The PDK used here is ASAP7 with modified .lib files: the timing, capacitance and power values were changed, while the .lef, .gds and wire RC files are unchanged. All results below are for the modified .lib, and differ from what the original PDK gives.

`src/rtl/datapath.sv`:
```
// Register-file-plus-ALU execution datapath: two combinational read ports, one
// ALU, registered writeback and registered NZCV flags.
module datapath (
    input  logic       clock,
    input  logic       reset,
    input  logic [4:0] read_reg_num1,
    input  logic [4:0] read_reg_num2,
    input  logic [4:0] write_reg,
    input  logic [3:0] alu_control,
    input  logic       regwrite,
    output logic       zero_flag,
    output logic       carry_flag,
    output logic       overflow_flag,
    output logic       negative_flag
);
    localparam logic [3:0] OP_ADD  = 4'b0000;
    localparam logic [3:0] OP_SUB  = 4'b0001;
    localparam logic [3:0] OP_ADDS = 4'b0010;
    localparam logic [3:0] OP_SUBS = 4'b0011;
    localparam logic [3:0] OP_CMP  = 4'b0100;
    localparam logic [3:0] OP_CMN  = 4'b0101;
    localparam logic [3:0] OP_TST  = 4'b0110;
    localparam logic [3:0] OP_AND  = 4'b0111;
    localparam logic [3:0] OP_OR   = 4'b1000;
    localparam logic [3:0] OP_XOR  = 4'b1001;
    localparam logic [3:0] OP_MVN  = 4'b1010;
    localparam logic [3:0] OP_BIC  = 4'b1011;
    localparam logic [3:0] OP_MOV  = 4'b1100;

    logic [31:0] regs [32];
    logic [31:0] a, b, r;
    logic [32:0] sum, diff;
    logic        is_sub, set_nzcv, set_nz, wb_en;
    logic        c_new, v_new;

    assign a    = regs[read_reg_num1];
    assign b    = regs[read_reg_num2];
    assign sum  = {1'b0, a} + {1'b0, b};
    assign diff = {1'b0, a} - {1'b0, b};

    always_comb begin
        r        = 32'd0;
        is_sub   = 1'b0;
        set_nzcv = 1'b0;
        set_nz   = 1'b0;
        case (alu_control)
            OP_ADD:  r = sum[31:0];
            OP_SUB:  begin r = diff[31:0]; is_sub = 1'b1; end
            OP_ADDS: begin r = sum[31:0];  set_nzcv = 1'b1; end
            OP_SUBS: begin r = diff[31:0]; is_sub = 1'b1; set_nzcv = 1'b1; end
            OP_CMP:  begin r = diff[31:0]; is_sub = 1'b1; set_nzcv = 1'b1; end
            OP_CMN:  begin r = sum[31:0];  set_nzcv = 1'b1; end
            OP_TST:  begin r = a & b;      set_nz = 1'b1; end
            OP_AND:  r = a & b;
            OP_OR:   r = a | b;
            OP_XOR:  r = a ^ b;
            OP_MVN:  r = ~a;
            OP_BIC:  r = a & ~b;
            OP_MOV:  r = a;
            default: r = 32'd0;
        endcase
    end

    // Subtract carry is NOT borrow, so it inverts the 33rd bit of the difference.
    always_comb begin
        if (is_sub) begin
            c_new = ~diff[32];
            v_new = (a[31] != b[31]) && (diff[31] != a[31]);
        end else begin
            c_new = sum[32];
            v_new = (a[31] == b[31]) && (sum[31] != a[31]);
        end
    end

    assign wb_en = regwrite && (alu_control != OP_CMP) &&
                   (alu_control != OP_CMN) && (alu_control != OP_TST);

    always_ff @(posedge clock or negedge reset) begin
        if (!reset) begin
            for (int i = 0; i < 32; i++) regs[i] <= 32'(i);
        end else if (wb_en) begin
            regs[write_reg] <= r;
        end
    end

    always_ff @(posedge clock or negedge reset) begin
        if (!reset) begin
            negative_flag <= 1'b0;
            zero_flag     <= 1'b0;
            carry_flag    <= 1'b0;
            overflow_flag <= 1'b0;
        end else if (set_nzcv || set_nz) begin
            negative_flag <= r[31];
            zero_flag     <= (r == 32'd0);
            if (set_nzcv) begin
                carry_flag    <= c_new;
                overflow_flag <= v_new;
            end
        end
    end
endmodule

```
`config.mk`:
```
export PLATFORM = asap7
export DESIGN_NAME = datapath
export DESIGN_NICKNAME = d
export VERILOG_FILES = /design/src/rtl/datapath.sv
export SDC_FILE = /design/constraint.sdc
export NUM_CORES = 2
export LEC_CHECK = 0
export BUFFER_PORTS_ARGS = -buffer_cell BUFx2_ASAP7_75t_R
export CAP_MARGIN = 20
export CORE_MARGIN = 1
export CORE_UTILIZATION = 64
export CORNER = TC
export CTS_CLUSTER_DIAMETER = 8
export DETAILED_ROUTE_END_ITERATION = 8
export HOLD_SLACK_MARGIN = 3.0
export PLACE_DENSITY = 0.83
export SYNTH_ARGS = -nofsm -noshare
export SYNTH_HDL_FRONTEND = slang
export SYNTH_SLANG_ARGS = --single-unit
export TC_NLDM_LIB_FILES = /design/modified/asap7sc7p5t_AO_RVT_TT_nldm_211120.lib /design/modified/asap7sc7p5t_INVBUF_RVT_TT_nldm_220122.lib /design/modified/asap7sc7p5t_OA_RVT_TT_nldm_211120.lib /design/modified/asap7sc7p5t_SIMPLE_RVT_TT_nldm_211120.lib /design/modified/asap7sc7p5t_SEQ_RVT_TT_nldm_220123.lib
```
`constraint.sdc`:
```
# times in ps, capacitances in fF
create_clock -name clock -period 794 [get_ports clock]
set_clock_uncertainty 15 [all_clocks]
set_input_delay 158.8 -clock clock [delete_from_list [all_inputs] [get_ports clock]]
set_output_delay 158.8 -clock clock [all_outputs]
set_load 1 [all_outputs]
```
`asap7_excerpts/config.mk`:
```
# Excerpt of asap7/config.mk
# A value set with ?= is a default, which the design's own settings replace.
export DONT_USE_CELLS          = *x1p*_ASAP7* *xp*_ASAP7*
export DONT_USE_CELLS          += SDF* ICG*
export IO_PLACER_H             ?= M4
export IO_PLACER_V             ?= M5
export PLACE_DENSITY ?= 0.60
export MIN_ROUTING_LAYER       ?= M2
export MIN_CLK_ROUTING_LAYER   ?= M4
export MAX_ROUTING_LAYER       ?= M7
```
`asap7_excerpts/tech.lef`:
```
# Excerpt of asap7/lef/asap7_tech_1x_201209.lef
LAYER M2
  TYPE ROUTING ;
  DIRECTION HORIZONTAL ;
  WIDTH 0.018 ;
  PITCH 0.045 0.036 ;
END M2
LAYER M3
  TYPE ROUTING ;
  DIRECTION VERTICAL ;
  PITCH 0.036 ;
  WIDTH 0.018 ;
END M3
LAYER M4
  TYPE ROUTING ;
  DIRECTION HORIZONTAL ;
  PITCH 0.048 ;
  WIDTH 0.024 ;
END M4
LAYER M5
  TYPE ROUTING ;
  DIRECTION VERTICAL ;
  PITCH 0.048 ;
  WIDTH 0.024 ;
END M5
LAYER M6
  TYPE ROUTING ;
  DIRECTION HORIZONTAL ;
  PITCH 0.064 ;
  WIDTH 0.032 ;
END M6
LAYER M7
  TYPE ROUTING ;
  DIRECTION VERTICAL ;
  PITCH 0.064 ;
  WIDTH 0.032 ;
  TYPE ROUTING ;
  DIRECTION VERTICAL ;
END M7
# Excerpt of asap7/lef/asap7sc7p5t_28_R_1x_220121a.lef
SITE asap7sc7p5t
  CLASS CORE ;
  SIZE 0.054 BY 0.270 ;
END asap7sc7p5t
```
`asap7_excerpts/setRC.tcl`:
```
# Excerpt of asap7/setRC.tcl
# kohm/um and fF/um, for estimates until the routed wires are extracted.
set_layer_rc -layer M2 -resistance 4.62311E-02 -capacitance 1.84542E-01
set_layer_rc -layer M3 -resistance 3.63251E-02 -capacitance 1.53955E-01
set_layer_rc -layer M4 -resistance 2.03083E-02 -capacitance 1.89434E-01
set_layer_rc -layer M5 -resistance 1.93005E-02 -capacitance 1.71593E-01
set_layer_rc -layer M6 -resistance 1.18619E-02 -capacitance 1.76146E-01
set_layer_rc -layer M7 -resistance 1.25311E-02 -capacitance 1.47030E-01
set_wire_rc -signal -resistance 3.23151E-02 -capacitance 1.73323E-01
set_wire_rc -clock -resistance 5.13971E-02 -capacitance 1.44549E-01
```
`asap7_excerpts/modified/cells.lib`:
```
/* modified .lib (not the original values) */
/* Excerpt of the modified library that the flow read. Cells: for some kinds of gate, the type with
   the most instances after synthesis. It also covers part of the worst setup path after layout.
   Delay tables are given for some arcs of that path, cut to the rows and columns near its slews and
   loads. Of an arc's conditions, only those that set its delay on the path are kept. The other
   tables are samples, cut to their first index points. Units and nominal conditions, the same in
   each file, are given once. Other cells, attributes and tables are omitted. */
/* /design/modified/asap7sc7p5t_AO_RVT_TT_nldm_211120.lib (modified) */
library (asap7sc7p5t_AO_RVT_TT_nldm_211120) {
  delay_model : table_lookup;
  capacitive_load_unit (1,ff);
  leakage_power_unit : "1pW";
  time_unit : "1ps";
  voltage_unit : "1V";
  nom_voltage : 0.7;
  lu_table_template (delay_template_7x7_x1) {
    variable_1 : input_net_transition;
    variable_2 : total_output_net_capacitance;
  }
  cell (AO21x1_ASAP7_75t_R) {
    area : 0.08748;
    leakage_power () {
      value : 315.466;
    }
    pin (Y) {
      direction : output;
      function : "(A1 * A2) + (B)";
    }
    pin (A1) {
      direction : input;
      capacitance : 0.45038;
    }
    pin (A2) {
      direction : input;
      capacitance : 0.461716;
    }
    pin (B) {
      direction : input;
      capacitance : 0.462297;
    }
  }
  cell (AO221x1_ASAP7_75t_R) {
    area : 0.1458;
    pin (Y) {
      direction : output;
      function : "(A1 * A2) + (B1 * B2) + (C)";
      timing () {
        related_pin : "C";
        timing_sense : positive_unate;
        timing_type : combinational;
        when : "(A1 * !A2 * B1 * !B2)";
        cell_fall (delay_template_7x7_x1) {
          index_1 ("10, 20");
          index_2 ("5.76, 11.52");
          values ( \
            "32.7902, 45.2381", \
            "34.3957, 46.8434" \
          );
        }
      }
    }
    pin (A1) {
      direction : input;
      capacitance : 0.382247;
    }
    pin (A2) {
      direction : input;
      capacitance : 0.354461;
    }
    pin (B1) {
      direction : input;
      capacitance : 0.419447;
    }
    pin (B2) {
      direction : input;
      capacitance : 0.392813;
    }
    pin (C) {
      direction : input;
      capacitance : 0.390143;
    }
  }
}
/* /design/modified/asap7sc7p5t_INVBUF_RVT_TT_nldm_220122.lib (modified) */
library (asap7sc7p5t_INVBUF_RVT_TT_nldm_211120) {
  lu_table_template (delay_template_7x7_x1) {
    variable_1 : input_net_transition;
    variable_2 : total_output_net_capacitance;
  }
  cell (BUFx2_ASAP7_75t_R) {
    area : 0.0729;
    leakage_power () {
      value : 195.089;
    }
    pin (Y) {
      direction : output;
      function : "A";
    }
    pin (A) {
      direction : input;
      capacitance : 0.368653;
    }
  }
  cell (BUFx6f_ASAP7_75t_R) {
    area : 0.1458;
    pin (Y) {
      direction : output;
      function : "A";
      timing () {
        related_pin : "A";
        timing_sense : positive_unate;
        timing_type : combinational;
        cell_fall (delay_template_7x7_x1) {
          index_1 ("80, 160");
          index_2 ("46.08, 92.16, 184.32");
          values ( \
            "61.3641, 86.4162, 136.371", \
            "73.5523, 98.6201, 148.711" \
          );
        }
      }
    }
    pin (A) {
      direction : input;
      capacitance : 0.82998;
    }
  }
  cell (INVx1_ASAP7_75t_R) {
    area : 0.04374;
    leakage_power () {
      value : 92.0858;
    }
    pin (Y) {
      direction : output;
      function : "!A";
      timing () {
        related_pin : "A";
        timing_sense : negative_unate;
        timing_type : combinational;
        cell_rise (delay_template_7x7_x1) {
          index_1 ("5, 10");
          index_2 ("0.72, 1.44, 2.88");
          values ( \
            "7.59787, 10.8254, 17.1331", \
            "9.5693, 12.7775, 19.0442" \
          );
        }
      }
    }
    pin (A) {
      direction : input;
      capacitance : 0.533138;
    }
  }
}
/* /design/modified/asap7sc7p5t_OA_RVT_TT_nldm_211120.lib (modified) */
library (asap7sc7p5t_OA_RVT_TT_nldm_211120) {
  lu_table_template (delay_template_7x7_x1) {
    variable_1 : input_net_transition;
    variable_2 : total_output_net_capacitance;
  }
  power_lut_template (power_template_7x7_x1) {
    variable_1 : input_transition_time;
    variable_2 : total_output_net_capacitance;
  }
  cell (OA21x2_ASAP7_75t_R) {
    area : 0.10206;
    leakage_power () {
      value : 359.2;
    }
    pin (Y) {
      direction : output;
      function : "(A1 * B) + (A2 * B)";
      timing () {
        related_pin : "A2";
        timing_sense : positive_unate;
        timing_type : combinational;
        cell_fall (delay_template_7x7_x1) {
          index_1 ("5, 10, 20");
          index_2 ("2.88, 5.76, 11.52");
          values ( \
            "23.3945, 28.3311, 37.0019", \
            "24.5765, 29.5008, 38.1969", \
            "27.2849, 32.2217, 40.9036" \
          );
        }
      }
      internal_power () {
        related_pin : "B";
        when : "(!A1 * A2)";
        rise_power (power_template_7x7_x1) {
          index_1 ("5, 10");
          index_2 ("1.44, 2.88");
          values ( \
            "0.254015, 0.26629", \
            "0.2486, 0.260505" \
          );
        }
      }
    }
    pin (A1) {
      direction : input;
      capacitance : 0.538043;
    }
    pin (A2) {
      direction : input;
      capacitance : 0.567344;
    }
    pin (B) {
      direction : input;
      capacitance : 0.555474;
    }
  }
}
/* /design/modified/asap7sc7p5t_SIMPLE_RVT_TT_nldm_211120.lib (modified) */
library (asap7sc7p5t_SIMPLE_RVT_TT_nldm_211120) {
  lu_table_template (delay_template_7x7_x1) {
    variable_1 : input_net_transition;
    variable_2 : total_output_net_capacitance;
  }
  power_lut_template (power_template_7x7_x1) {
    variable_1 : input_transition_time;
    variable_2 : total_output_net_capacitance;
  }
  cell (AND2x2_ASAP7_75t_R) {
    area : 0.08748;
    leakage_power () {
      value : 296.576;
    }
    pin (Y) {
      direction : output;
      function : "(A * B)";
      timing () {
        related_pin : "A";
        timing_sense : positive_unate;
        timing_type : combinational;
        cell_fall (delay_template_7x7_x1) {
          index_1 ("10, 20, 40");
          index_2 ("1.44, 2.88, 5.76");
          values ( \
            "14.3385, 16.4694, 19.9288", \
            "16.7769, 18.8308, 22.3136", \
            "21.1597, 23.2727, 26.7898" \
          );
        }
      }
    }
    pin (A) {
      direction : input;
      capacitance : 0.343161;
    }
    pin (B) {
      direction : input;
      capacitance : 0.373689;
    }
  }
  cell (MAJx2_ASAP7_75t_R) {
    area : 0.13122;
    leakage_power () {
      value : 416.879;
    }
    pin (Y) {
      direction : output;
      function : "(A * B) + (A * C) + (B * C)";
      timing () {
        related_pin : "A";
        timing_sense : positive_unate;
        timing_type : combinational;
        cell_rise (delay_template_7x7_x1) {
          index_1 ("5, 10");
          index_2 ("1.44, 2.88, 5.76");
          values ( \
            "21.3704, 25.1625, 31.6012", \
            "22.8251, 26.6096, 33.048" \
          );
        }
      }
    }
    pin (A) {
      direction : input;
      capacitance : 0.53188;
    }
    pin (B) {
      direction : input;
      capacitance : 1.00366;
    }
    pin (C) {
      direction : input;
      capacitance : 0.853519;
    }
  }
  cell (NAND2x1_ASAP7_75t_R) {
    area : 0.08748;
    leakage_power () {
      value : 215.316;
    }
    pin (Y) {
      direction : output;
      function : "(!A) + (!B)";
      timing () {
        related_pin : "A";
        timing_sense : negative_unate;
        timing_type : combinational;
        cell_rise (delay_template_7x7_x1) {
          index_1 ("5, 10, 20");
          index_2 ("0.72, 1.44");
          values ( \
            "7.57528, 9.73915", \
            "8.82752, 11.0624", \
            "11.498, 13.6908" \
          );
        }
      }
      internal_power () {
        related_pin : "B";
        rise_power (power_template_7x7_x1) {
          index_1 ("5, 10");
          index_2 ("0.72, 1.44, 2.88");
          values ( \
            "0.178383, 0.185479, 0.191227", \
            "0.171366, 0.176925, 0.183356" \
          );
        }
      }
    }
    pin (A) {
      direction : input;
      capacitance : 0.673324;
    }
    pin (B) {
      direction : input;
      capacitance : 0.673425;
    }
  }
  cell (NOR2x1_ASAP7_75t_R) {
    area : 0.08748;
    leakage_power () {
      value : 115.709;
    }
    pin (Y) {
      direction : output;
      function : "(!A * !B)";
      timing () {
        related_pin : "A";
        timing_sense : negative_unate;
        timing_type : combinational;
        cell_rise (delay_template_7x7_x1) {
          index_1 ("5, 10, 20");
          index_2 ("0.72, 1.44, 2.88");
          values ( \
            "9.78094, 12.7377, 18.5626", \
            "11.3655, 14.3456, 20.2008", \
            "13.8814, 17.1975, 23.0841" \
          );
        }
      }
    }
    pin (A) {
      direction : input;
      capacitance : 0.761034;
    }
    pin (B) {
      direction : input;
      capacitance : 0.773057;
    }
  }
  cell (OR3x1_ASAP7_75t_R) {
    area : 0.08748;
    leakage_power () {
      value : 118.544;
    }
    pin (Y) {
      direction : output;
      function : "(A) + (B) + (C)";
      timing () {
        related_pin : "B";
        timing_sense : positive_unate;
        timing_type : combinational;
        cell_fall (delay_template_7x7_x1) {
          index_1 ("10, 20");
          index_2 ("0.72, 1.44");
          values ( \
            "24.5707, 27.6543", \
            "26.6308, 29.7158" \
          );
        }
      }
    }
    pin (A) {
      direction : input;
      capacitance : 0.437717;
    }
    pin (B) {
      direction : input;
      capacitance : 0.409266;
    }
    pin (C) {
      direction : input;
      capacitance : 0.409478;
    }
  }
  cell (TIEHIx1_ASAP7_75t_R) {
    area : 0.04374;
    leakage_power () {
      value : 1.42924;
    }
    pin (H) {
      direction : output;
      function : "1";
    }
  }
  cell (XNOR2x1_ASAP7_75t_R) {
    area : 0.17496;
    pin (Y) {
      direction : output;
      function : "(A * B) + (!A * !B)";
      timing () {
        related_pin : "B";
        timing_sense : positive_unate;
        timing_type : combinational;
        when : "A";
        cell_rise (delay_template_7x7_x1) {
          index_1 ("10, 20, 40, 80");
          index_2 ("0.72, 1.44");
          values ( \
            "19.2803, 21.2337", \
            "21.4591, 23.3661", \
            "24.9679, 26.9585", \
            "30.3328, 32.3963" \
          );
        }
      }
    }
    pin (A) {
      direction : input;
      capacitance : 1.3676;
    }
    pin (B) {
      direction : input;
      capacitance : 1.36472;
    }
  }
  cell (XNOR2x2_ASAP7_75t_R) {
    area : 0.16038;
    leakage_power () {
      value : 399.748;
    }
    pin (Y) {
      direction : output;
      function : "(A * B) + (!A * !B)";
    }
    pin (A) {
      direction : input;
      capacitance : 0.87539;
    }
    pin (B) {
      direction : input;
      capacitance : 0.846313;
    }
  }
}
/* /design/modified/asap7sc7p5t_SEQ_RVT_TT_nldm_220123.lib (modified) */
library (asap7sc7p5t_SEQ_RVT_TT_nldm_220123) {
  lu_table_template (delay_template_7x7) {
    variable_1 : input_net_transition;
    variable_2 : total_output_net_capacitance;
  }
  power_lut_template (passive_power_template_7x1) {
    variable_1 : input_transition_time;
  }
  cell (DFFASRHQNx1_ASAP7_75t_R) {
    area : 0.37908;
    leakage_power () {
      value : 493.429;
    }
    pin (QN) {
      direction : output;
      function : "IQN";
      timing () {
        related_pin : "CLK";
        timing_sense : non_unate;
        timing_type : rising_edge;
        cell_rise (delay_template_7x7) {
          index_1 ("5, 10");
          index_2 ("0.72, 1.44, 2.88");
          values ( \
            "53.3374, 58.7315, 67.6017", \
            "55.1311, 60.5234, 69.3996" \
          );
        }
      }
    }
    pin (CLK) {
      direction : input;
      capacitance : 0.407351;
      internal_power () {
        when : "(!D * !RESETN * !SETN * !QN)";
        rise_power (passive_power_template_7x1) {
          index_1 ("5, 10, 20");
          values ( \
            "0.242983, 0.240338, 0.235897" \
          );
        }
      }
    }
    pin (D) {
      direction : input;
      capacitance : 0.494278;
    }
    pin (RESETN) {
      direction : input;
      capacitance : 0.651015;
    }
    pin (SETN) {
      direction : input;
      capacitance : 0.949916;
    }
    ff (IQN,IQNN) {
      clear : "!SETN";
      clocked_on : "CLK";
      next_state : "!D";
      preset : "!RESETN";
    }
  }
}
```
The following results are with the modified .lib, not the original.
# The excerpt's cells in the synthesized netlist
# synth_cell_usage
cell_type	count	total_area_um2
NAND2x1	1820	159.214
OA21x2	1086	110.837
DFFASRHQNx1	1028	389.694
BUFx2	722	52.634
INVx1	564	24.669
AO21x1	478	41.815
OR3x1	310	27.119
AND2x2	124	10.848
NOR2x1	115	10.060
AO221x1	75	10.935
XNOR2x2	65	10.425
MAJx2	34	4.461
BUFx6f	12	1.750
XNOR2x1	3	0.525
TIEHIx1	1	0.044
types not in the excerpt (32)	1581	187.936
all cells	8018	1042.966

# Slew, load and delay along the final worst setup path
# With extracted wires. A load is pins plus wire; the timer also models wire resistance, so a delay can differ from the table's value at that load.
# layout_path_start
path_kind	input port to flip-flop
input_arrival_ps	158.8
# layout_path_arcs
cell_type	arc	edges	wire_delay_in_ps	in_slew_ps	fanout	load_fF	cell_delay_ps	t_out_ps
BUFx8	A -> Y	fall -> fall	0.1	0.2	38	43.47	30.1	189.0
BUFx6f	A -> Y	fall -> fall	30.3	103.2	80	60.81	48.8	268.1
OA211x2	A2 -> Y	fall -> fall	51.5	174.5	1	0.46	58.0	377.6
OR3x1	C -> Y	fall -> fall	0.0	15.5	1	0.66	25.7	403.3
AO33x2	B2 -> Y	fall -> fall	0.1	10.9	1	2.18	27.8	431.2
AO221x1	C -> Y	fall -> fall	0.6	12.3	9	8.53	37.2	469.0
XNOR2x2	B -> Y	fall -> fall	3.3	46.6	5	3.74	38.4	510.7
AND2x2	A -> Y	fall -> fall	0.4	19.5	3	2.70	18.3	529.4
AO21x1	A1 -> Y	fall -> fall	0.3	9.6	2	1.55	15.9	545.5
OR3x1	B -> Y	fall -> fall	0.1	10.1	1	0.72	24.6	570.2
OA21x2	A2 -> Y	fall -> fall	0.1	10.1	4	4.44	26.7	597.0
AO21x1	A1 -> Y	fall -> fall	1.3	20.1	3	3.59	22.4	620.7
AOI21x1	A1 -> Y	fall -> rise	0.7	19.8	4	4.10	17.4	638.8
XNOR2x1	B -> Y	rise -> rise	0.3	28.0	1	0.76	22.9	662.1
AO222x2	C2 -> Y	rise -> rise	0.1	15.5	2	1.54	17.5	679.7
OR2x2	B -> Y	rise -> rise	0.1	9.9	33	25.50	50.4	730.2
OA21x2	A1 -> Y	rise -> rise	17.6	121.3	1	0.55	36.2	783.9
# layout_capture
t_arrival_ps	784.0
t_required_ps	860.2
setup_slack_ps	76.3

The following results are with the modified .lib, not the original.
==> flow_summary.json <==
{
  "drt_iter0_drc": 3285,
  "grt_pass1_vias": 71800,
  "finalWeightedCongestion": 0.667,
  "grt_usage_pct": 19.4,
  "status": "complete, but fails checks",
  "clk_pin_slew_worst_paths_ps": 13,
  "syn_area_sq_mm": 0.00104,
  "cts_max_level": 3,
  "num_rows": 149,
  "insertion_delay_ps": 108,
  "overflow": 0,
  "rsz0062_at_grt": "no",
  "synth_comb_area_leader": "compound AO/OA/AOI/OAI gates",
  "numClockSinks": 1028,
  "detail-route-antenna-nets": 0,
  "die_w_um": 42.4,
  "irDropWorstVdd_uv": 2670,
  "slew_viol_final": 76,
  "min_period_ps": 718,
  "clock-root-buffer": "BUFx8",
  "wl_m4_mm": 6.73,
  "netlist_instances": 8018,
  "critPathRequiredTime_ps": 860,
  "synthSimpleGateAreaFrac_pct": 22.1,
  "worstMarginPinSlew_ps": 395,
  "wirelength_mm": 30.1,
  "clock_path_buffers": 3,
  "antenna_cells": 0,
  "post-cts-setup-buffers": 0,
  "maxCapViolCount": 0,
  "synth-adder-area-share_pct": 0.467,
  "core_sq_mm": 0.00162,
  "grt_max_degree": 110,
  "synth.avg_cell_area_sq_um": 0.130,
  "path_class": "in -> reg",
  "seq_area_frac_synth_pct": 37.4,
  "synth_compound_area_share_pct": 30.5,
  "setup-tns-final_ps": 0,
  "wl_m2_mm": 7.88,
  "vias": 84300,
  "hold_viol": 0,
  "ff2ff_setup_slack_ps": 190,
  "die_height_um": 42.4,
  "die-area_sq_mm": 0.00180,
  "initial_utilization_pct": 64.3,
  "utilization_pct": 69.1,
  "ys.flop_type": "DFFASRHQNx1",
  "cp_max_fo": 80,
  "dr.pass1.iters": 5,
  "final_net_count": 8630,
  "maxSlewHeadroom_pct": -23.4,
  "areaGrowthSynthToFinish_pct": 7.58,
  "portBuffers": 25,
  "drive_above_1_share_pct": 33.8,
  "grt_pass1_wl_mm": 43.3,
  "dp_hpwl_mm": 18.8,
  "powerDensity_mw_per_mm2": 6330,
  "wl_per_cell_um": 3.33,
  "synth_cell_types": 47,
  "worstRegToRegCells": 18,
  "crit_arrival_ps": 784,
  "synth_warnings": 1,
  "end_kind": "register",
  "clock.fmax_mhz": 1390,
  "dr_wl_m3_mm": 14.5,
  "cts_buffers": 97,
  "worstSetupStartpointType": "primary input",
  "final_cell_mix": "1820 x NAND2x1, 1086 x OA21x2, 1030 x OA211x2, 1028 x DFFASRHQNx1, 1028 x TIEHIx1",
  "viasPerCell": 9.31,
  "ys_async_sr_fraction_pct": 100,
  "num_io_pins": 26,
  "violations": "slew limit",
  "cts_tree": "done",
  "drc": 0,
  "ys_seq_elements": 1028,
  "synth_xor_xnor_area_share_pct": 1.31,
  "setup_violations": 0,
  "post-route-period-util_pct": 90.4,
  "ctsResizeCount": 0,
  "final_common_cell": "NAND2x1",
  "power.leakage_nw": 1540,
  "hold_path.class": "in -> async",
  "postCtsHoldBufs": 0
}
[final cells by class]
type	count	area, sq um
repair buffers	278	39.1
well taps	373	10.9
clock inverters	58	11.5
clock buffers	119	34.5
inverters	567	25.0
flip-flops and latches	1028	390
fillers	8001	501
tie cells	1028	45.0
multi-input cells	5606	566
[power by group]
| part | internal [mW] | total (mW) | switching, mW |
|---|---|---|---|
| sequential | 1.93 | 2.27 | 0.332 |
| combinational | 1.82 | 2.98 | 1.16 |
| clock | 1.24 | 1.86 | 0.627 |
[logic make-up after synthesis]
group                    count (synthesis)
AO/OA/AOI/OAI                         2890
XOR/XNOR                                85
adder cells (fa/ha/maj)                 36
buffers and inverters                 1383
flip-flops                            1028
other                                    1
AND/OR/NAND/NOR                       2595
[stage by stage]
stage / area [sq um] / setup WS [ps] / std cells / total power, mW / hold slack, ps
6_report: 1120 / 76.3 / 9057 / 7.11 / 39.3
3_3_place_gp: 1080 / 22.1 / 8880 / 5.15 / 48.6
4_1_cts: 1120 / 131 / 9057 / 7.04 / 31.3
5_1_grt: 1120 / 97.1 / 9057 / 7.26 / 30.5
2_1_floorplan: 1090 / 64.0 / 9045 / 4.86 / 39.0
3_5_place_dp: 1080 / 21.4 / 8880 / 5.19 / 48.3
[routing by layer]
| layer | track usage (%) | up-vias | part of all wire, % |
|---|---|---|---|
| M6 | 0 | 8 | 0.25 |
| M7 | 0.110 | - | 0.060 |
| M4 | 8.85 | 910 | 22 |
| M2 | 43.5 | 45700 | 26 |
| M5 | 3.73 | 66 | 3.1 |
| M3 | 39.3 | 9683 | 48 |
| M1 | - | 28000 | - |
[final timing paths]
| path | start | to |
|---|---|---|
| hold / removal | reset | regs[503] |
| setup reg to reg | regs[385] | regs[156] |
| hold reg to reg | regs[219] | regs[219] |
| setup / recovery | read_reg_num1[1] | negative_flag |
| min in group clock | regs[219] | regs[219] |
| max in group asynchronous | reset | regs[397] |
[Yosys cell counts (4+ instances only)]
cell / number / area [sq um]
NAND2x1: 1820 / 159
OA21x2: 1086 / 111
OA211x2: 1030 / 120
DFFASRHQNx1: 1028 / 390
BUFx2: 722 / 52.6
INVx1: 564 / 24.7
AO21x1: 478 / 41.8
OR3x1: 310 / 27.1
AND2x2: 124 / 10.8
NOR2x1: 115 / 10.1
OR4x1: 109 / 11.1
AO221x1: 75 / 10.9
BUFx3: 75 / 6.56
XNOR2x2: 65 / 10.4
AO33x2: 52 / 7.58
OR2x2: 44 / 3.85
AOI221x1: 40 / 8.16
AND3x1: 35 / 3.06
MAJx2: 34 / 4.46
AO22x1: 27 / 3.54
OAI21x1: 22 / 2.57
AO32x1: 19 / 2.22
AOI21x1: 17 / 1.98
XOR2x2: 17 / 2.73
AND4x1: 15 / 1.53
BUFx6f: 12 / 1.75
NOR3x1: 10 / 1.60
AO211x2: 9 / 2.10
AOI211x1: 8 / 1.40
OAI22x1: 8 / 1.17
AND5x1: 6 / 0.700
AOI22x1: 6 / 0.875
BUFx4f: 6 / 0.700
OR5x1: 4 / 0.467
[flip-flops by register name, summed over array words and instances (netlist names)]
name and count:
zero_flag 1, carry_flag 1, regs 1024, overflow_flag 1
negative_flag 1
[worst max-delay path, stage by stage]
cell and delay, ps:
BUFx8 30, BUFx6f 49, OA211x2 58, OR3x1 26, AO33x2 28, AO221x1 37
XNOR2x2 38, AND2x2 18, AO21x1 16, OR3x1 25, OA21x2 27, AO21x1 22
AOI21x1 17, XNOR2x1 23, AO222x2 17, OR2x2 50, OA21x2 36
Power figures use the tool's default switching activity.
